This design was run with modified .lib files in place of the original ASAP7 PDK's. Gate delays, capacitances and power were changed (see the excerpt below), so these are not the results of the original ASAP7. The PDK's .lef, .gds and wire RC files are unchanged.

`src/rtl/entry_access_arbiter.sv`:
```
// Two-way arbiter for the shared access resource between entry interfaces IE01 and IE02.
// Higher user code wins; ties alternate; grants end on done, withdrawal or hold timeout.
module entry_access_arbiter #(
    parameter int HOLD_MAX = 255
) (
    input  logic       clk,
    input  logic       rst_n,
    input  logic       req1,
    input  logic [2:0] code1,
    input  logic       req2,
    input  logic [2:0] code2,
    input  logic       done,
    output logic       gnt1,
    output logic       gnt2,
    output logic [2:0] gnt_code,
    output logic       busy,
    output logic       timeout
);

    localparam int CW = $clog2(HOLD_MAX + 1);
    localparam logic [CW-1:0] HOLD_LAST = CW'(HOLD_MAX - 1);

    localparam logic [1:0] S_IDLE    = 2'd0;
    localparam logic [1:0] S_GRANT1  = 2'd1;
    localparam logic [1:0] S_GRANT2  = 2'd2;
    localparam logic [1:0] S_RELEASE = 2'd3;

    logic [1:0]    state, state_d;
    logic [CW-1:0] cnt, cnt_d;
    logic          last_served, last_served_d;   // 0 = IE01, 1 = IE02
    logic          gnt1_d, gnt2_d, busy_d, timeout_d;
    logic [2:0]    gnt_code_d;

    logic valid1, valid2, pick1, pick2, served_req;

    assign valid1 = req1 && (code1 != 3'd0);
    assign valid2 = req2 && (code2 != 3'd0);

    // Equal codes go to whichever side was not served last.
    assign pick1 = valid1 && (!valid2 || (code1 > code2) ||
                              ((code1 == code2) && last_served));
    assign pick2 = valid2 && !pick1;

    assign served_req = (state == S_GRANT1) ? req1 : req2;

    always_comb begin
        // NOTE: every combinational output gets a default first so no path leaves it unassigned (no latches).
        state_d       = state;
        cnt_d         = cnt;
        last_served_d = last_served;
        gnt1_d        = 1'b0;
        gnt2_d        = 1'b0;
        gnt_code_d    = 3'd0;
        busy_d        = 1'b0;
        timeout_d     = 1'b0;

        case (state)
            S_IDLE: begin
                if (pick1) begin
                    state_d       = S_GRANT1;
                    gnt1_d        = 1'b1;
                    gnt_code_d    = code1;
                    busy_d        = 1'b1;
                    last_served_d = 1'b0;
                    cnt_d         = '0;
                end else if (pick2) begin
                    state_d       = S_GRANT2;
                    gnt2_d        = 1'b1;
                    gnt_code_d    = code2;
                    busy_d        = 1'b1;
                    last_served_d = 1'b1;
                    cnt_d         = '0;
                end
            end

            S_GRANT1, S_GRANT2: begin
                busy_d = 1'b1;
                if (done || !served_req) begin
                    state_d = S_RELEASE;
                end else if (cnt == HOLD_LAST) begin
                    // Forced end: the grant has been high for HOLD_MAX cycles.
                    state_d   = S_RELEASE;
                    timeout_d = 1'b1;
                end else begin
                    gnt1_d     = gnt1;
                    gnt2_d     = gnt2;
                    gnt_code_d = gnt_code;
                    cnt_d      = cnt + CW'(1);
                end
            end

            S_RELEASE: begin
                state_d = S_IDLE;
            end
        endcase
    end

    // NOTE: sequential state uses non-blocking assignments so all flops update together at the edge.
    always_ff @(posedge clk or negedge rst_n) begin
        if (!rst_n) begin
            state       <= S_IDLE;
            cnt         <= '0;
            last_served <= 1'b1;
            gnt1        <= 1'b0;
            gnt2        <= 1'b0;
            gnt_code    <= 3'd0;
            busy        <= 1'b0;
            timeout     <= 1'b0;
        end else begin
            state       <= state_d;
            cnt         <= cnt_d;
            last_served <= last_served_d;
            gnt1        <= gnt1_d;
            gnt2        <= gnt2_d;
            gnt_code    <= gnt_code_d;
            busy        <= busy_d;
            timeout     <= timeout_d;
        end
    end

endmodule

```
`config.mk`:
```
export PLATFORM = asap7
export DESIGN_NAME = entry_access_arbiter
export DESIGN_NICKNAME = d
export VERILOG_FILES = /design/src/rtl/entry_access_arbiter.sv
export SDC_FILE = /design/constraint.sdc
export NUM_CORES = 1
export LEC_CHECK = 0
export ABC_AREA = 1
export BC_NLDM_LIB_FILES = /design/modified/asap7sc7p5t_AO_RVT_FF_nldm_211120.lib /design/modified/asap7sc7p5t_INVBUF_RVT_FF_nldm_220122.lib /design/modified/asap7sc7p5t_OA_RVT_FF_nldm_211120.lib /design/modified/asap7sc7p5t_SIMPLE_RVT_FF_nldm_211120.lib /design/modified/asap7sc7p5t_SEQ_RVT_FF_nldm_220123.lib
export BUFFER_PORTS_ARGS = -buffer_cell BUFx2_ASAP7_75t_R
export CORE_ASPECT_RATIO = 0.8
export CORE_MARGIN = 1
export CORE_UTILIZATION = 50
export CORNER = BC
export CTS_BUF_LIST = BUFx2_ASAP7_75t_R
export DETAILED_ROUTE_END_ITERATION = 10
export PLACE_DENSITY = 0.84
export SYNTH_ARGS = -nofsm -noshare
export SYNTH_HDL_FRONTEND = slang
export SYNTH_SLANG_ARGS = --single-unit
```
`constraint.sdc`:
```
# times in ps, capacitances in fF
create_clock -name clk -period 570 [get_ports clk]
set_input_delay 57 -clock clk [delete_from_list [all_inputs] [get_ports clk]]
set_output_delay 57 -clock clk [all_outputs]
set_load 2 [all_outputs]
```
`asap7_excerpts/config.mk`:
```
# From asap7/config.mk (excerpt)
# The design's config.mk overrides what is set with ?=.
export DONT_USE_CELLS          = *x1p*_ASAP7* *xp*_ASAP7*
export DONT_USE_CELLS          += SDF* ICG*
export IO_PLACER_H             ?= M4
export IO_PLACER_V             ?= M5
export PLACE_DENSITY ?= 0.60
export MIN_ROUTING_LAYER       ?= M2
export MIN_CLK_ROUTING_LAYER   ?= M4
export MAX_ROUTING_LAYER       ?= M7
```
`asap7_excerpts/tech.lef`:
```
# From asap7/lef/asap7_tech_1x_201209.lef (excerpt)
LAYER M1
  TYPE ROUTING ;
  DIRECTION VERTICAL ;
  PITCH 0.036 ;
  WIDTH 0.018 ;
END M1
LAYER M2
  TYPE ROUTING ;
  DIRECTION HORIZONTAL ;
  WIDTH 0.018 ;
  PITCH 0.045 0.036 ;
END M2
LAYER M3
  TYPE ROUTING ;
  DIRECTION VERTICAL ;
  PITCH 0.036 ;
  WIDTH 0.018 ;
END M3
LAYER M4
  TYPE ROUTING ;
  DIRECTION HORIZONTAL ;
  PITCH 0.048 ;
  WIDTH 0.024 ;
END M4
LAYER M5
  TYPE ROUTING ;
  DIRECTION VERTICAL ;
  PITCH 0.048 ;
  WIDTH 0.024 ;
END M5
LAYER M6
  TYPE ROUTING ;
  DIRECTION HORIZONTAL ;
  PITCH 0.064 ;
  WIDTH 0.032 ;
END M6
LAYER M7
  TYPE ROUTING ;
  DIRECTION VERTICAL ;
  PITCH 0.064 ;
  WIDTH 0.032 ;
  TYPE ROUTING ;
  DIRECTION VERTICAL ;
END M7
# From asap7/lef/asap7sc7p5t_28_R_1x_220121a.lef (excerpt)
SITE asap7sc7p5t
  CLASS CORE ;
  SIZE 0.054 BY 0.270 ;
END asap7sc7p5t
```
`asap7_excerpts/setRC.tcl`:
```
# From asap7/setRC.tcl (excerpt)
# Resistance in kohm and capacitance in fF, per um of wire. Final timing uses extracted values instead.
set_layer_rc -layer M2 -resistance 4.62311E-02 -capacitance 1.84542E-01
set_layer_rc -layer M3 -resistance 3.63251E-02 -capacitance 1.53955E-01
set_layer_rc -layer M4 -resistance 2.03083E-02 -capacitance 1.89434E-01
set_layer_rc -layer M5 -resistance 1.93005E-02 -capacitance 1.71593E-01
set_layer_rc -layer M6 -resistance 1.18619E-02 -capacitance 1.76146E-01
set_layer_rc -layer M7 -resistance 1.25311E-02 -capacitance 1.47030E-01
set_wire_rc -signal -resistance 3.23151E-02 -capacitance 1.73323E-01
set_wire_rc -clock -resistance 5.13971E-02 -capacitance 1.44549E-01
```
`asap7_excerpts/modified/cells.lib`:
```
/* Modified .lib (not the original ASAP7 values) */
/* Excerpt of the modified library that the flow read. Cells: for some kinds of gate, the type with
   the most total area after synthesis of run 1. It also covers part of the worst setup path after
   layout of run 1. Some of that path's arcs have their delay table, with only the index points near
   the path's slews and loads. Where several tables fit an arc's edges, the slowest sets its delay;
   tables that set no delay on this path are left out. Further tables are examples, with their first
   few index points only. All files have the units and conditions of the first. Other cells,
   attributes and tables are omitted. */
/* /design/modified/asap7sc7p5t_AO_RVT_FF_nldm_211120.lib (modified) */
library (asap7sc7p5t_AO_RVT_FF_nldm_211120) {
  delay_model : table_lookup;
  capacitive_load_unit (1,ff);
  leakage_power_unit : "1pW";
  time_unit : "1ps";
  voltage_unit : "1V";
  nom_voltage : 0.77;
  lu_table_template (delay_template_7x7_x1) {
    variable_1 : input_net_transition;
    variable_2 : total_output_net_capacitance;
  }
  power_lut_template (power_template_7x7_x1) {
    variable_1 : input_transition_time;
    variable_2 : total_output_net_capacitance;
  }
  cell (AOI21x1_ASAP7_75t_R) {
    area : 0.11664;
    leakage_power () {
      value : 96.1432;
    }
    pin (Y) {
      direction : output;
      function : "(!A1 * !B) + (!A2 * !B)";
      timing () {
        related_pin : "A1";
        timing_sense : negative_unate;
        timing_type : combinational;
        cell_rise (delay_template_7x7_x1) {
          index_1 ("5, 10, 20");
          index_2 ("0.36, 0.72");
          values ( \
            "7.16177, 8.40524", \
            "8.29002, 9.67238", \
            "9.83365, 11.4254" \
          );
        }
      }
      internal_power () {
        related_pin : "B";
        when : "(!A1 * !A2)";
        rise_power (power_template_7x7_x1) {
          index_1 ("5, 10");
          index_2 ("0.36, 0.72, 1.44");
          values ( \
            "0.42224, 0.428457, 0.434918", \
            "0.415134, 0.418583, 0.424667" \
          );
        }
      }
    }
    pin (A1) {
      direction : input;
      capacitance : 1.10341;
    }
    pin (A2) {
      direction : input;
      capacitance : 0.969895;
    }
    pin (B) {
      direction : input;
      capacitance : 1.10504;
    }
  }
}
/* /design/modified/asap7sc7p5t_INVBUF_RVT_FF_nldm_220122.lib (modified) */
library (asap7sc7p5t_INVBUF_RVT_FF_nldm_211120) {
  lu_table_template (delay_template_7x7_x1) {
    variable_1 : input_net_transition;
    variable_2 : total_output_net_capacitance;
  }
  cell (BUFx3_ASAP7_75t_R) {
    area : 0.08748;
    leakage_power () {
      value : 96.5441;
    }
    pin (Y) {
      direction : output;
      function : "A";
      timing () {
        related_pin : "A";
        timing_sense : positive_unate;
        timing_type : combinational;
        cell_rise (delay_template_7x7_x1) {
          index_1 ("5, 10");
          index_2 ("1.44, 2.88");
          values ( \
            "9.85923, 11.2801", \
            "11.1586, 12.561" \
          );
        }
      }
    }
    pin (A) {
      direction : input;
      capacitance : 0.714318;
    }
  }
  cell (INVx1_ASAP7_75t_R) {
    area : 0.04374;
    leakage_power () {
      value : 37.8348;
    }
    pin (Y) {
      direction : output;
      function : "!A";
    }
    pin (A) {
      direction : input;
      capacitance : 0.799948;
    }
  }
  cell (INVx4_ASAP7_75t_R) {
    area : 0.08748;
    pin (Y) {
      direction : output;
      function : "!A";
      timing () {
        related_pin : "A";
        timing_sense : negative_unate;
        timing_type : combinational;
        cell_fall (delay_template_7x7_x1) {
          index_1 ("20, 40, 80, 160");
          index_2 ("5.76, 11.52");
          values ( \
            "9.84494, 14.1371", \
            "12.5961, 18.3241", \
            "15.8944, 23.475", \
            "19.7642, 29.8477" \
          );
        }
      }
    }
    pin (A) {
      direction : input;
      capacitance : 3.03416;
    }
  }
  cell (INVx6_ASAP7_75t_R) {
    area : 0.11664;
    pin (Y) {
      direction : output;
      function : "!A";
      timing () {
        related_pin : "A";
        timing_sense : negative_unate;
        timing_type : combinational;
        cell_rise (delay_template_7x7_x1) {
          index_1 ("40, 80");
          index_2 ("5.76, 11.52");
          values ( \
            "12.562, 17.3671", \
            "16.8264, 23.2769" \
          );
        }
      }
    }
    pin (A) {
      direction : input;
      capacitance : 4.52384;
    }
  }
}
/* /design/modified/asap7sc7p5t_OA_RVT_FF_nldm_211120.lib (modified) */
library (asap7sc7p5t_OA_RVT_FF_nldm_211120) {
  lu_table_template (delay_template_7x7_x1) {
    variable_1 : input_net_transition;
    variable_2 : total_output_net_capacitance;
  }
  cell (OAI21x1_ASAP7_75t_R) {
    area : 0.11664;
    leakage_power () {
      value : 56.7763;
    }
    pin (Y) {
      direction : output;
      function : "(!A1 * !A2) + (!B)";
      timing () {
        related_pin : "B";
        timing_sense : negative_unate;
        timing_type : combinational;
        when : "(!A1 * A2)";
        cell_rise (delay_template_7x7_x1) {
          index_1 ("20, 40");
          index_2 ("2.88, 5.76, 11.52");
          values ( \
            "14.417, 19.7866, 28.9802", \
            "19.2123, 26.3387, 37.2371" \
          );
        }
      }
    }
    pin (A1) {
      direction : input;
      capacitance : 1.46227;
    }
    pin (A2) {
      direction : input;
      capacitance : 1.27313;
    }
    pin (B) {
      direction : input;
      capacitance : 1.62709;
    }
  }
}
/* /design/modified/asap7sc7p5t_SIMPLE_RVT_FF_nldm_211120.lib (modified) */
library (asap7sc7p5t_SIMPLE_RVT_FF_nldm_250407) {
  lu_table_template (delay_template_7x7) {
    variable_1 : input_net_transition;
    variable_2 : total_output_net_capacitance;
  }
  power_lut_template (power_template_7x7) {
    variable_1 : input_transition_time;
    variable_2 : total_output_net_capacitance;
  }
  cell (AND2x2_ASAP7_75t_R) {
    area : 0.08748;
    cell_leakage_power : 81.3367;
    leakage_power () {
      value : 81.3367;
    }
    pin (Y) {
      direction : output;
      function : "(A * B)";
      timing () {
        related_pin : "A";
        timing_sense : positive_unate;
        timing_type : combinational;
        cell_rise (delay_template_7x7) {
          index_1 ("5, 10, 20");
          index_2 ("1.44, 2.88");
          values ( \
            "17.4452, 20.4323", \
            "18.6096, 21.5939", \
            "20.6877, 23.6878" \
          );
        }
      }
    }
    pin (A) {
      direction : input;
      capacitance : 0.576838;
    }
    pin (B) {
      direction : input;
      capacitance : 0.588551;
    }
  }
  cell (MAJx2_ASAP7_75t_R) {
    area : 0.13122;
    cell_leakage_power : 84.7251;
    leakage_power () {
      value : 84.7251;
    }
    pin (Y) {
      direction : output;
      function : "(A * B) + (A * C) + (B * C)";
      timing () {
        related_pin : "A";
        timing_sense : positive_unate;
        timing_type : combinational;
        cell_rise (delay_template_7x7) {
          index_1 ("5, 10, 20");
          index_2 ("1.44, 2.88");
          values ( \
            "19.5926, 22.6238", \
            "21.2954, 24.322", \
            "24.6638, 27.6814" \
          );
        }
      }
    }
    pin (A) {
      direction : input;
      capacitance : 0.673291;
    }
    pin (B) {
      direction : input;
      capacitance : 1.27571;
    }
    pin (C) {
      direction : input;
      capacitance : 1.0986;
    }
  }
  cell (NAND2x1_ASAP7_75t_R) {
    area : 0.08748;
    cell_leakage_power : 88.3576;
    leakage_power () {
      value : 88.3576;
    }
    pin (Y) {
      direction : output;
      function : "(!A) + (!B)";
      timing () {
        related_pin : "B";
        timing_sense : negative_unate;
        timing_type : combinational;
        cell_fall (delay_template_7x7) {
          index_1 ("5, 10, 20");
          index_2 ("1.44, 2.88");
          values ( \
            "6.80793, 9.85379", \
            "8.28826, 11.3984", \
            "10.2574, 14.2385" \
          );
        }
      }
      internal_power () {
        related_pin : "B";
        rise_power (power_template_7x7) {
          index_1 ("5, 10");
          index_2 ("0.72, 1.44, 2.88");
          values ( \
            "0.297841, 0.325636, 0.351069", \
            "0.271648, 0.295764, 0.323814" \
          );
        }
      }
    }
    pin (A) {
      direction : input;
      capacitance : 1.04661;
    }
    pin (B) {
      direction : input;
      capacitance : 1.04813;
    }
  }
  cell (NOR2x1_ASAP7_75t_R) {
    area : 0.08748;
    cell_leakage_power : 47.2491;
    leakage_power () {
      value : 47.2491;
    }
    pin (Y) {
      direction : output;
      function : "(!A * !B)";
      timing () {
        related_pin : "A";
        timing_sense : negative_unate;
        timing_type : combinational;
        cell_rise (delay_template_7x7) {
          index_1 ("5, 10");
          index_2 ("0.72, 1.44, 2.88");
          values ( \
            "7.82545, 10.0042, 14.2655", \
            "9.23107, 11.4793, 15.762" \
          );
        }
      }
    }
    pin (A) {
      direction : input;
      capacitance : 1.29643;
    }
    pin (B) {
      direction : input;
      capacitance : 1.31399;
    }
  }
  cell (OR2x2_ASAP7_75t_R) {
    area : 0.08748;
    cell_leakage_power : 97.1871;
    leakage_power () {
      value : 97.1871;
    }
    pin (Y) {
      direction : output;
      function : "(A) + (B)";
      timing () {
        related_pin : "A";
        timing_sense : positive_unate;
        timing_type : combinational;
        cell_rise (delay_template_7x7) {
          index_1 ("5, 10, 20");
          index_2 ("1.44, 2.88, 5.76");
          values ( \
            "19.8543, 23.1282, 28.8996", \
            "22.0237, 25.2891, 31.0712", \
            "26.1124, 29.3776, 35.1445" \
          );
        }
      }
    }
    pin (A) {
      direction : input;
      capacitance : 0.528189;
    }
    pin (B) {
      direction : input;
      capacitance : 0.526279;
    }
  }
  cell (TIEHIx1_ASAP7_75t_R) {
    area : 0.04374;
    cell_leakage_power : 1.11565;
    leakage_power () {
      value : 1.11565;
    }
    pin (H) {
      direction : output;
      function : "1";
    }
  }
  cell (XOR2x2_ASAP7_75t_R) {
    area : 0.16038;
    cell_leakage_power : 127.753;
    leakage_power () {
      value : 127.753;
    }
    pin (Y) {
      direction : output;
      function : "(A * !B) + (!A * B)";
      timing () {
        related_pin : "A";
        timing_sense : non_unate;
        timing_type : combinational;
        cell_rise (delay_template_7x7) {
          index_1 ("5, 10, 20");
          index_2 ("1.44, 2.88");
          values ( \
            "22.0626, 24.5318", \
            "23.4641, 25.9372", \
            "25.9014, 28.3766" \
          );
        }
      }
    }
    pin (A) {
      direction : input;
      capacitance : 0.886285;
    }
    pin (B) {
      direction : input;
      capacitance : 0.962749;
    }
  }
}
/* /design/modified/asap7sc7p5t_SEQ_RVT_FF_nldm_220123.lib (modified) */
library (asap7sc7p5t_SEQ_RVT_FF_nldm_220123) {
  lu_table_template (delay_template_7x7) {
    variable_1 : input_net_transition;
    variable_2 : total_output_net_capacitance;
  }
  power_lut_template (passive_power_template_7x1) {
    variable_1 : input_transition_time;
  }
  cell (DFFASRHQNx1_ASAP7_75t_R) {
    area : 0.37908;
    leakage_power () {
      value : 141.097;
    }
    pin (QN) {
      direction : output;
      function : "IQN";
      timing () {
        related_pin : "CLK";
        timing_sense : non_unate;
        timing_type : rising_edge;
        cell_fall (delay_template_7x7) {
          index_1 ("10, 20, 40");
          index_2 ("1.44, 2.88, 5.76");
          values ( \
            "33.5823, 38.6356, 46.3399", \
            "35.8191, 40.8793, 48.584", \
            "39.1366, 44.1894, 51.9003" \
          );
        }
      }
    }
    pin (CLK) {
      direction : input;
      capacitance : 0.467931;
      internal_power () {
        when : "(!D * !RESETN * !SETN * !QN)";
        rise_power (passive_power_template_7x1) {
          index_1 ("5, 10");
          values ( \
            "0.645585, 0.636244" \
          );
        }
      }
    }
    pin (D) {
      direction : input;
      capacitance : 0.579789;
    }
    pin (RESETN) {
      direction : input;
      capacitance : 0.746705;
    }
    pin (SETN) {
      direction : input;
      capacitance : 1.08295;
    }
    ff (IQN,IQNN) {
      clear : "!SETN";
      clocked_on : "CLK";
      next_state : "!D";
      preset : "!RESETN";
    }
  }
}
```
(results with the modified .lib)
-- After elaboration in Yosys (flattened, before gate mapping)
Index checks and enable logic that the tools add are counted.
- shift-type cells: 0
- divide/modulo/power cells: 0
- order comparisons: 1
- muxes and demuxes: 30
- multiply operators: 0
- bitwise operators: 0
- equality and inequality tests: 9
- reduce and logical (&&, ||, !) cells: 20
- $add $sub $neg: 1
- operators with widths (operator ; number):
    $mux 8 ; 4
    $pmux 8 s2 ; 1
    $mux 1 ; 12
    $mux 3 ; 4
    $add 8x1->8 const B ; 1
    $eq 8x8->1 const B ; 1
    $mux 2 ; 4
    $ne 3x3->1 const B ; 2
    $pmux 1 s2 ; 3
    $pmux 2 s3 ; 1
    $pmux 3 s2 ; 1
    $reduce_bool 3->1 ; 2
    $logic_and 1x1->1 ; 5
    $eq 2x2->1 const B ; 2
    $ne 2x2->1 const B ; 2
    $reduce_and 2->1 ; 2
    $reduce_and 4->1 ; 1
    $reduce_bool 2->1 ; 2
    $eq 3x3->1 ; 1
    $gt 3x3->1 ; 1
    $logic_not 1->1 ; 3
    $logic_or 1x1->1 ; 3
    $eq 2x1->1 const B ; 1
    $logic_not 2->1 ; 1
    $reduce_or 2->1 ; 1
- output and inout port bits: 7
- input port bits: 11
- logic and storage cells: 69
- bits in read-only memories: 0
- RAM bits: 0
- bits in latches: 0
- bits in registers: 18
- memories: 0

-- Depth between registers and ports, before layout
Gate-level depths: netlist of run 1.
- depth after elaboration: 11
- gate-level depth with buffers: 9

-- Worst setup path before layout of run 1
OpenSTA, ideal clock, no wires.
- path kind: input to register
- from: input code2[1]
- to: register cnt[0]
- required time: 558.2 ps
- path buffers: 0
- cell stages on the path: 8
- setup time: 11.8 ps
- arrival: 193.6 ps
- path slack: 364.6 ps
- path through: INVx2 -> NAND2x2 -> OAI21x1 -> INVx1 -> OAI21x1 -> NAND2x2 -> INVx6 -> OA21x2
- longest elaborated chain between the ends: 10
- RTL lines (what ; RTL line ; text):
    start, declared ; 11 ; input logic [2:0] code2,
    parallel branches: the longest is 10 deep, another holds $gt 3x3->1 ; - ;
    end signal, assigned ; 111 ; cnt <= cnt_d;
    end, declared ; 29 ; logic [CW-1:0] cnt, cnt_d;
Parallel ways; which one is timed is not known.
A chain may end at the register's enable or synchronous reset.

-- Worst setup path in the final report of run 1
- from: register state[0]
- to: register cnt[4]
- longest elaborated chain between the ends: 6
- RTL lines (what ; RTL line ; text):
    start, declared ; 28 ; logic [1:0] state, state_d;
    start signal, assigned ; 110 ; state <= state_d;
    $eq 2x1->1 ; 44, 57 ;
    $mux 1 ; 44 ; assign served_req = (state == S_GRANT1) ? req1 : req2;
    $logic_not 1->1 ; 78 ; if (done || !served_req) begin
    $logic_or 1x1->1 ; 78 ;
    $ne 2x2->1 (no line) ; - ;
    $reduce_and 4->1 (no line) ; - ;
Parallel ways exist; a longest one is shown, timed or not.

-- The excerpt's cells in the synthesized netlist of run 1
- cells by type (cell type ; number ; area (um^2)):
    DFFASRHQNx1 ; 18 ; 6.823
    NAND2x1 ; 44 ; 3.849
    AOI21x1 ; 11 ; 1.283
    INVx1 ; 27 ; 1.181
    NOR2x1 ; 11 ; 0.962
    XOR2x2 ; 5 ; 0.802
    OAI21x1 ; 6 ; 0.700
    INVx4 ; 2 ; 0.175
    MAJx2 ; 1 ; 0.131
    INVx6 ; 1 ; 0.117
    AND2x2 ; 1 ; 0.087
    BUFx3 ; 1 ; 0.087
    OR2x2 ; 1 ; 0.087
    TIEHIx1 ; 1 ; 0.044
    types not in the excerpt (7) ; 27 ; 3.820
    all cells ; 157 ; 20.150

-- Worst setup path after layout of run 1, arc by arc
With extracted wires. A load is pins plus wire; the timer also models wire resistance, so a delay can differ from the table's value at that load.
- path kind: register to register
- clock arrival at the launching flip-flop: 27.8 ps
- arcs (cell type ; arc ; edges ; wire delay to the input (ps) ; input transition (ps) ; output load (fF) ; arc delay (ps) ; output arrival (ps)):
    DFFASRHQNx1 ; CLK->QN ; rise->fall ; 0.0 ; 19.0 ; 4.81 ; 45.4 ; 73.2
    NAND2x1 ; A->Y ; fall->rise ; 0.8 ; 31.2 ; 8.66 ; 38.8 ; 112.8
    INVx4 ; A->Y ; rise->fall ; 0.6 ; 62.4 ; 7.15 ; 15.8 ; 129.3
    OAI21x1 ; B->Y ; fall->rise ; 0.5 ; 22.1 ; 7.22 ; 22.4 ; 152.1
    NAND2x2 ; B->Y ; rise->fall ; 1.3 ; 60.2 ; 15.30 ; 34.2 ; 187.7
    INVx6 ; A->Y ; fall->rise ; 1.4 ; 51.4 ; 7.71 ; 15.4 ; 204.4
    NAND2x1 ; B->Y ; rise->fall ; 0.4 ; 19.7 ; 2.06 ; 11.8 ; 216.6
    NAND2x2 ; A->Y ; fall->rise ; 0.2 ; 15.8 ; 0.69 ; 10.1 ; 226.9
- arrival: 227.0 ps
- required time: 586.3 ps
- path slack: 359.3 ps

(results with the modified .lib)
==> flow_summary.ini, run 1 <==
[detailed_routing]
avgRoutedWirePerCell_um = 1.38
postRouteAntennaNets = 0
routed_wirelength_um = 324
drt_iter0_drc = 21
drc = 0
detailroute.via_count = 1336
m3_wirelength_um = 156
route.detailed.vias_per_inst = 5.71
first_pass_iters = 2
routedLengthm2_um = 129
wl_m4_um = 22

[power_and_ir_drop]
internal-power_mw = 0.179
vdd.ir_drop.worst_uv = 2980
power.net_switching_mw = 0.114
sw_frac_of_total_pct = 38.8
sequentialPowerShare_pct = 41.7
leakagePower_nw = 11.5
clock_power_share_pct = 8.5
combPwrFrac_pct = 49.7
power_per_cell_area_nw_per_um2 = 12500

[cts]
postCtsHoldBufs = 0
clock_tree.root_cell = BUFx2
worst_setup_hold_path_clk_slew_ps = 19
htreeDepth = 1
clk_path_buf_depth = 2
cts-resized-gates = 0
tritoncts = built
clock_latency_on_the_worst_skew_pair_ps = 28
clock_sinks = 18
post-cts-setup-buffers = 0
clock_buffer_count_from_cts = 3

[sta]
rsz_0062_raised_after_global_routing = no
fin_worst_skew_ps = 2.81
hold-worst-slack_ps = 34.7
finalCritPeriodShare_pct = 37.0
final_hold_vios = 0
max_slew.worst_pin.slew_ps = 70.3
setup_tns_ps = 0
setup_ws_ps = 359
max-slew-margin-rel_pct = 78.0
achievable-frequency_ghz = 4.75
period_minus_slack_ps = 211
finalSetupViolations = 0
timing_max_transition_violations_final = 0

[die]
io-pin-count = 18
initial_core_util_pct = 53.2
num_rows = 20
dieHeight_um = 7.68
chipWidth_um = 9.10
core_um2 = 37.9
die_area_um2 = 69.8

[synthesis]
postSynthRegisterBits = 18
synthesis.instances = 157
synth-seq-area-share_pct = 33.9
yosys_cell_types = 21
most_common_cell_in_the_synthesized_netlist = NAND2x1
ys_async_sr_fraction_pct = 100
synthDominantAreaCellType = DFFASRHQNx1
ys_top_cells_by_area = DFFASRHQNx1 34%, NAND2x1 19%, NAND3x1 13%
netlist_top_cells_count = 44 x NAND2x1, 27 x INVx1, 18 x DFFASRHQNx1
synth_ff_type = DFFASRHQNx1
syn_area_um2 = 20.2
ys.warnings.count = 1
top_area_cell_type_share_of_the_netlist_area_pct = 33.9
synth_area_per_inst_um2 = 0.128

[global_routing]
globalRouteTotalUtil_pct = 6.17
grt_max_degree = 19
first_pass_grt_wire_length_um = 539
grt_remaining_overflow = 0
first_global_vias = 1300

[status]
status = finished clean

[cells_and_area]
fillerInstances = 188
syn_to_layout_area_delta_pct = 16.5
finalNetCount = 206
final_area_um2 = 23.5
antenna_cells = 0
final_layout_size_suffix_gt1_share_pct = 20.6
postLayoutCoreUtil_pct = 61.9

[worst_setup_path]
critical_path.startpoint_type = register
crit_required_ps = 586
critical_path.max_fanout = 9
timing.setup.critical_path_class = reg2reg
critical_path_arrival_ps = 227
critPathCaptureType = register

[run]
max_cap_viol_count = 0

[placed_design]
dpl_worst_slack_ps = 339
placement.io_buffers = 17
gp_routability_congestion = 0.520
placed_cell_area_um2 = 23.2
post-dp-hpwl_um = 271

[worst_hold_path]
min-delay-path-class = in2async
## worst max-delay path: stages (launching register included)
cell and delay (ps):
DFFASRHQNx1 45, NAND2x1 39, INVx4 16, OAI21x1 22, NAND2x2 34, INVx6 15, NAND2x1 12, NAND2x2 10
## power by group through the flow
stage | clock network (mW) | logic, mW | registers (mW)
after floorplan | 0 | 0.127 | 0.123
after global placement | 0 | 0.144 | 0.124
after detailed placement | 0 | 0.146 | 0.125
after CTS | 0.0255 | 0.146 | 0.122
after global routing | 0.0264 | 0.151 | 0.123
final | 0.0250 | 0.146 | 0.122
## layer usage
| layer | up-vias | track usage, % | part of all wire, % |
|---|---|---|---|
| M1 | 529 | - | - |
| M2 | 732 | 13.6 | 40 |
| M3 | 60 | 12.1 | 48 |
| M4 | 15 | 2.08 | 6.8 |
| M5 | 0 | 2.56 | 4.9 |
| M6 | 0 | 0 | 0 |
| M7 | - | 0 | 0 |
## cell type report
class	count	area [um2]	area share [%]
tie cells	18	0.787	3.35
multi-input cells	104	11.5	49.2
flip-flops and latches	18	6.82	29.1
clock buffers	3	0.219	0.932
well taps	40	1.17	4.97
inverters	33	1.65	7.02
repair buffers	17	1.24	5.28
clock inverters	1	0.0437	0.186
## stage by stage
| step | power, mW | instances |
|---|---|---|
| floorplan | 0.250 | 174 |
| global placement | 0.268 | 230 |
| detailed placement | 0.271 | 230 |
| CTS | 0.294 | 234 |
| global route | 0.300 | 234 |
| finish | 0.293 | 234 |
## registers in the layout (all words and copies together), names as in the netlist
name	count
last_served	1
state	2
gnt1	1
gnt2	1
cnt	8
timeout	1
busy	1
gnt_code	3
## final timing paths
| check | from | cells after the start | endpoint | slack (ps) |
|---|---|---|---|---|
| worst min-delay path | rst_n | 1 | cnt[6] | 35 |
| worst min register to register | gnt1 | 1 | gnt1 | 35 |
| max in group asynchronous | rst_n | 1 | last_served | 510 |
| worst max register to register | state[0] | 7 | cnt[4] | 359 |
| worst max-delay path | state[0] | 7 | cnt[4] | 359 |
| min in group clk | gnt1 | 1 | gnt1 | 35 |
## cell usage in the layout (no fill, tap or decap), drive strengths merged
| master | synthesis | final |
|---|---|---|
| NAND2 | 48 | 48 |
| AND2 | 1 | 1 |
| OA21 | 1 | 1 |
| NOR2 | 11 | 11 |
| DFFASRHQN | 18 | 18 |
| INV | 33 | 34 |
| XNOR2 | 1 | 1 |
| BUF | 1 | 20 |
| AO21 | 1 | 1 |
| NAND3 | 16 | 16 |
| XOR2 | 5 | 5 |
| MAJ | 1 | 1 |
| OR2 | 1 | 1 |
| TIEHI | 1 | 18 |
| OAI22 | 1 | 1 |
| OAI21 | 6 | 6 |
| AOI21 | 11 | 11 |
## kinds of logic after synthesis
group / share of synthesized area (%)
xor gates and xnor gates: 4.78
other: 0.217
buffers and inverters: 8.61
adders and majority gates: 0.651
DFF: 33.9
and+or+nand+nor: 40.4
AOI/OAI and AO/OA: 11.5
Note: power is estimated with default switching activity, not from simulation.
==> run 2, diff against run 1 <==
- ABC_AREA: 1 -> 0
- PLACE_DENSITY: 0.84 -> 0.85
- clock period: 570 -> 200 ps (I/O delays scaled with it)
(results with the modified .lib)
==> run 2 against run 1 <==
The flow now finishes with violations (negative setup slack). Power grew 150%. Design area shrank 16%. Cell count fell by 17%. Sequential power grew to 2.7 times the previous value.
==> flow_summary.ini, run 2 <==
[sta]
period_minus_slack_ps = 222
rsz_0062_raised_after_global_routing = yes
max_slew.worst_pin.slew_ps = 56.0
finalCritPeriodShare_pct = 111
final_hold_vios = 0
fin_worst_skew_ps = 2.04
finalSetupViolations = 15
achievable-frequency_ghz = 4.51
max-slew-margin-rel_pct = 82.5
timing_max_transition_violations_final = 0
setup_ws_ps = -21.8

[cts]
cts-resized-gates = 0
htreeDepth = 1
worst_setup_hold_path_clk_slew_ps = 18
clock_latency_on_the_worst_skew_pair_ps = 28
clock_tree.root_cell = BUFx2
clock_sinks = 18
clk_path_buf_depth = 2
clock_buffer_count_from_cts = 3
tritoncts = built

[cells_and_area]
syn_to_layout_area_delta_pct = 32.6
largest_register = cnt
final_area_um2 = 19.6
finalNetCount = 173
postLayoutCoreUtil_pct = 70.7
layout.cells.most_common_list = 21 x BUFx2, 19 x INVx1, 19 x BUFx3
final_layout_size_suffix_gt1_share_pct = 36.6
antenna_cells = 0
registers_with_the_most_flip_flops = cnt x8, gnt_code x3, state x2
layout.cells.most_common = BUFx2
largest_register_ff_count = 8

[power_and_ir_drop]
power_per_cell_area_nw_per_um2 = 36900
leakagePower_nw = 8.56
vdd.ir_drop.worst_uv = 6620

[placed_design]
gp_routability_congestion = 0.503
placed_cell_area_um2 = 19.2
post-dp-hpwl_um = 244
placement.io_buffers = 17

[worst_hold_path]
min-delay-path-class = in2async

[synthesis]
ys_top_cells_by_area = DFFASRHQNx1 46%, INVx1 5.3%, AO21x1 4.7%
ys.warnings.count = 1
synth_area_per_inst_um2 = 0.141
synth_ff_type = DFFASRHQNx1
ys_async_sr_fraction_pct = 100
synthSimpleGateAreaFrac_pct = 21.3
netlist_top_cells_count = 18 x DFFASRHQNx1, 18 x INVx1, 8 x AO21x1
yosys_cell_types = 29
synth_fa_ha_area_share_pct = 0
synth-seq-area-share_pct = 46.1
synthesis.instances = 105
syn_area_um2 = 14.8
synth-compound-area-share_pct = 22.7
synth_xor_xnor_area_share_pct = 3.35
top_area_cell_type_share_of_the_netlist_area_pct = 46.1
postSynthRegisterBits = 18
synth_comb_area_leader = compound AO/OA/AOI/OAI gates
synthDominantAreaCellType = DFFASRHQNx1

[global_routing]
grt_remaining_overflow = 0
globalRouteTotalUtil_pct = 6.94
grt_max_degree = 19
first_pass_grt_wire_length_um = 497
first_global_vias = 1160

[worst_setup_path]
critical_path.max_fanout = 3
critPathCaptureType = register
crit_required_ps = 217
critical_path_arrival_ps = 239
critical_path.startpoint_type = register
timing.setup.critical_path_class = reg2reg

[detailed_routing]
drt_iter0_drc = 29
avgRoutedWirePerCell_um = 1.52
routed_wirelength_um = 296
detailroute.via_count = 1196
drc = 0
postRouteAntennaNets = 0
route.detailed.vias_per_inst = 6.13
first_pass_iters = 4

[die]
core_um2 = 27.8
initial_core_util_pct = 53.4
die_area_um2 = 55.5
io-pin-count = 18
num_rows = 17
dieHeight_um = 6.87
chipWidth_um = 8.09

[run]
max_cap_viol_count = 0

[status]
violations = negative setup slack
status = finished with violations
[run 2: cell count changes after synthesis, sizes merged, moves of 8 or more]
cell / change
AND3: +8
AOI21: -10
NAND3: -16
NAND2: -42
OR3: +8
INV: -15
NOR2: -9
[run 2: routing by layer]
metal	part of all wire [%]	global-route usage [%]	wire, um	vias up
M5	5.1	2.64	15	0
M2	34	14.7	102	641
M4	10	2.49	31	17
M7	0	0	0	-
M6	0	0	0	0
M3	49	14.1	146	79
M1	-	-	-	459
[run 2: worst paths after layout]
check                       startpoint           to  slack [ps]  cells after the start
min reg2reg                last_served  last_served          37                      1
min                              rst_n     state[0]           7                      2
max reg2reg                     cnt[1]       cnt[7]         -22                      6
max in group asynchronous        rst_n  last_served         173                      2
min in group clk              code2[0]  gnt_code[0]          26                      3
max                             cnt[1]       cnt[7]         -22                      6
[run 2: cell type report]
cell class / instances / area [um2]
Clock buffer: 3 / 0.219
Clock inverter: 1 / 0.0437
Fill cell: 166 / 8.12
Inverter: 18 / 0.787
Multi-Input combinational cell: 66 / 7.01
Sequential cell: 18 / 6.82
Tap cell: 34 / 0.991
Tie cell: 18 / 0.787
Timing Repair Buffer: 37 / 2.97
[run 2: kinds of logic (layout without fill, tap and decap cells)]
| group | count (synthesis) | in the layout |
|---|---|---|
| other | 1 | 18 |
| and+or+nand+nor | 34 | 34 |
| DFF | 18 | 18 |
| AOI/OAI and AO/OA | 29 | 29 |
| buffers and inverters | 20 | 59 |
| xor gates and xnor gates | 3 | 3 |
[run 2: repair_timing]
item / in CTS / in global routing
hold buffers: 1 / 0
setup buffers: 1 / 0
endpoints found under the setup margin: 15 / 15
pin swaps: 6 / 5
endpoints found under the hold margin: 17 / 0
[run 2: critical path, stage by stage, from the launching register on]
cell	delay (ps)
DFFASRHQNx1	36
OR5x1	50
OR4x1	42
OA211x2	38
AND3x2	19
XNOR2x1	9
AND2x4	17
[run 2: per-stage QoR]
stage                     setup WS, ps  cells  power (mW)  hold WS (ps)  TNS [ps]
final                            -21.8    195       0.725          6.61      -163
after CTS                        -18.9    195       0.727          7.39      -137
after detailed placement         -18.6    189       0.659          27.8      -129
after global placement           -16.0    189       0.655          27.5     -99.5
after floorplan                  -38.0    122       0.554        -0.633      -205
after global routing             -24.5    195       0.744          6.69      -215
[run 2: report_power, final]
group	switching [mW]	internal, mW	total, mW	leakage [nW]
Clock	0.0393	0.0309	0.0702	0.115
Sequential	0.0255	0.302	0.327	1.42
Combinational	0.130	0.198	0.328	7.02
Total	0.195	0.531	0.725	8.56
==> run 3, diff against run 2 <==
- CORE_UTILIZATION: 50 -> 58
- PLACE_DENSITY: 0.85 -> 0.94
- SKIP_LAST_GASP: unset -> 1
(results with the modified .lib)
==> run 3 against run 2 <==
The run still ends with negative setup slack unresolved. Hold slack gained 1.5 ps. Clock skew grew 0.11 ps. First-iteration DRC count shrank 41%. Register-to-register slack lost 4 ps. Highest routed layer unchanged.
==> flow_summary.ini, run 3 (synthesis results as in run 2) <==
[detailed_routing]
routedLengthm2_um = 102
wl_m4_um = 40
avgRoutedWirePerCell_um = 1.61
routed_wirelength_um = 314
m3_wirelength_um = 154
drc = 0
first_pass_iters = 3
detailroute.via_count = 1238
drt_iter0_drc = 17
postRouteAntennaNets = 0
route.detailed.vias_per_inst = 6.35

[worst_setup_path]
critical_path_arrival_ps = 244
crit_required_ps = 219
timing.setup.critical_path_class = reg2reg
critPathCaptureType = register
worst-r2r-setup-slack_ps = -26
crit-reg2reg-capture = cnt[6]
critical_path.max_fanout = 4
critical_path.startpoint_type = register
startpoint_of_the_worst_register_to_register_path = cnt[2]
r2r_cells = 8
launching_instance_or_port_of_the_critical_path = cnt[2]

[sta]
rsz_0062_raised_after_global_routing = yes
period_minus_slack_ps = 226
setup_ws_ps = -25.6
fin_worst_skew_ps = 2.15
max_slew.worst_pin.slew_ps = 56.3
timing_max_transition_violations_final = 0
final_hold_vios = 0
setup_tns_ps = -217
achievable-frequency_ghz = 4.43
finalCritPeriodShare_pct = 113
finalSetupViolations = 15
max-slew-margin-rel_pct = 82.4

[power_and_ir_drop]
power_per_cell_area_nw_per_um2 = 37100
combPwrFrac_pct = 46.7
power.net_switching_mw = 0.198
clock_power_share_pct = 9.0
sequentialPowerShare_pct = 44.3
sw_frac_of_total_pct = 26.9
leakagePower_nw = 8.83
internal-power_mw = 0.538
vdd.ir_drop.worst_uv = 15400

[cells_and_area]
finalNetCount = 176
finish.cell_count_without_fillers = 195
largest_register_ff_count = 8
syn_to_layout_area_delta_pct = 34.1
largest_register = cnt
postLayoutCoreUtil_pct = 81.9
antenna_cells = 0
final_layout_size_suffix_gt1_share_pct = 38.7
final_area_um2 = 19.9
layout.cells.most_common = BUFx3
registers_with_the_most_flip_flops = cnt x8, gnt_code x3, state x2
layout.cells.most_common_list = 22 x BUFx3, 21 x BUFx2, 18 x INVx1, 18 x DFFASRHQNx1, 18 x TIEHIx1

[die]
num_rows = 16
io-pin-count = 18
chipWidth_um = 7.65
core_um2 = 24.3
initial_core_util_pct = 61.1
dieHeight_um = 6.52
die_area_um2 = 49.9

[placed_design]
place.detailed.instances = 187
placed_cell_area_um2 = 19.2
gp_routability_congestion = 0.510
placement.io_buffers = 17
post-dp-hpwl_um = 242
dpl_worst_slack_ps = -23.8

[global_routing]
first_pass_grt_wire_length_um = 522
grt_max_degree = 19
globalRouteTotalUtil_pct = 8.24
first_global_vias = 1162
grt_remaining_overflow = 0

[cts]
tritoncts = built
clk_path_buf_depth = 2
clock_tree.root_cell = BUFx2
worst_setup_hold_path_clk_slew_ps = 18
clock_latency_on_the_worst_skew_pair_ps = 27
htreeDepth = 1
clock_sinks = 18
clock_buffer_count_from_cts = 3

[worst_hold_path]
min-delay-path-class = in2async

[status]
status = finished with violations
violations = negative setup slack

[run]
max_cap_viol_count = 0
run 3: worst max path at each step:
stage          endpoint  slack, ps  cells past startpoint
6_report         cnt[6]        -26                      8
2_1_floorplan    cnt[7]        -38                      6
5_1_grt          cnt[6]        -29                      8
3_3_place_gp     cnt[7]        -20                      6
3_5_place_dp     cnt[7]        -24                      6
4_1_cts          cnt[6]        -25                      8
run 3: timing repair:
action	in CTS	in global routing
hold buffers	1	0
setup buffers	3	1
endpoints found under the hold margin	14	0
endpoints found under the setup margin	14	15
pin swaps	16	7
resized for setup	0	1
run 3: power groups by stage:
| stage | sequential (mW) | clock (mW) | combinational (mW) |
|---|---|---|---|
| finish | 0.326 | 0.0665 | 0.344 |
| global route | 0.328 | 0.0712 | 0.355 |
| CTS | 0.326 | 0.0672 | 0.338 |
| detailed placement | 0.332 | 0 | 0.328 |
| global placement | 0.331 | 0 | 0.323 |
| floorplan | 0.345 | 0 | 0.209 |
run 3: layout make-up:
type / instances / area [um2]
repair buffers: 40 / 3.24
multi-input cells: 66 / 7.07
flip-flops and latches: 18 / 6.82
tie cells: 18 / 0.787
fillers: 103 / 4.40
clock buffers: 3 / 0.219
inverters: 18 / 0.787
well taps: 32 / 0.933
run 3: per-stage QoR:
stage	power (mW)	hold WS [ps]
after floorplan	0.554	-0.633
after global placement	0.654	27.4
after detailed placement	0.660	27.8
after CTS	0.731	8.42
after global routing	0.754	8.14
final	0.737	8.12
run 3: critical path: stages (launching register included):
cell         delay (ps)
DFFASRHQNx1          35
OR5x1                51
BUFx3                17
NOR2x2                8
AO221x1              31
BUFx3                17
OR3x1                17
XOR2x2               23
AND2x2               17
run 3: per-layer routing:
layer	vias up	share of wire (%)	GRT usage [%]
M7	-	0	0
M6	0	0	0
M5	0	5.4	3.20
M4	20	13	2.00
M3	111	49	16.8
M2	642	32	18.1
M1	465	-	-
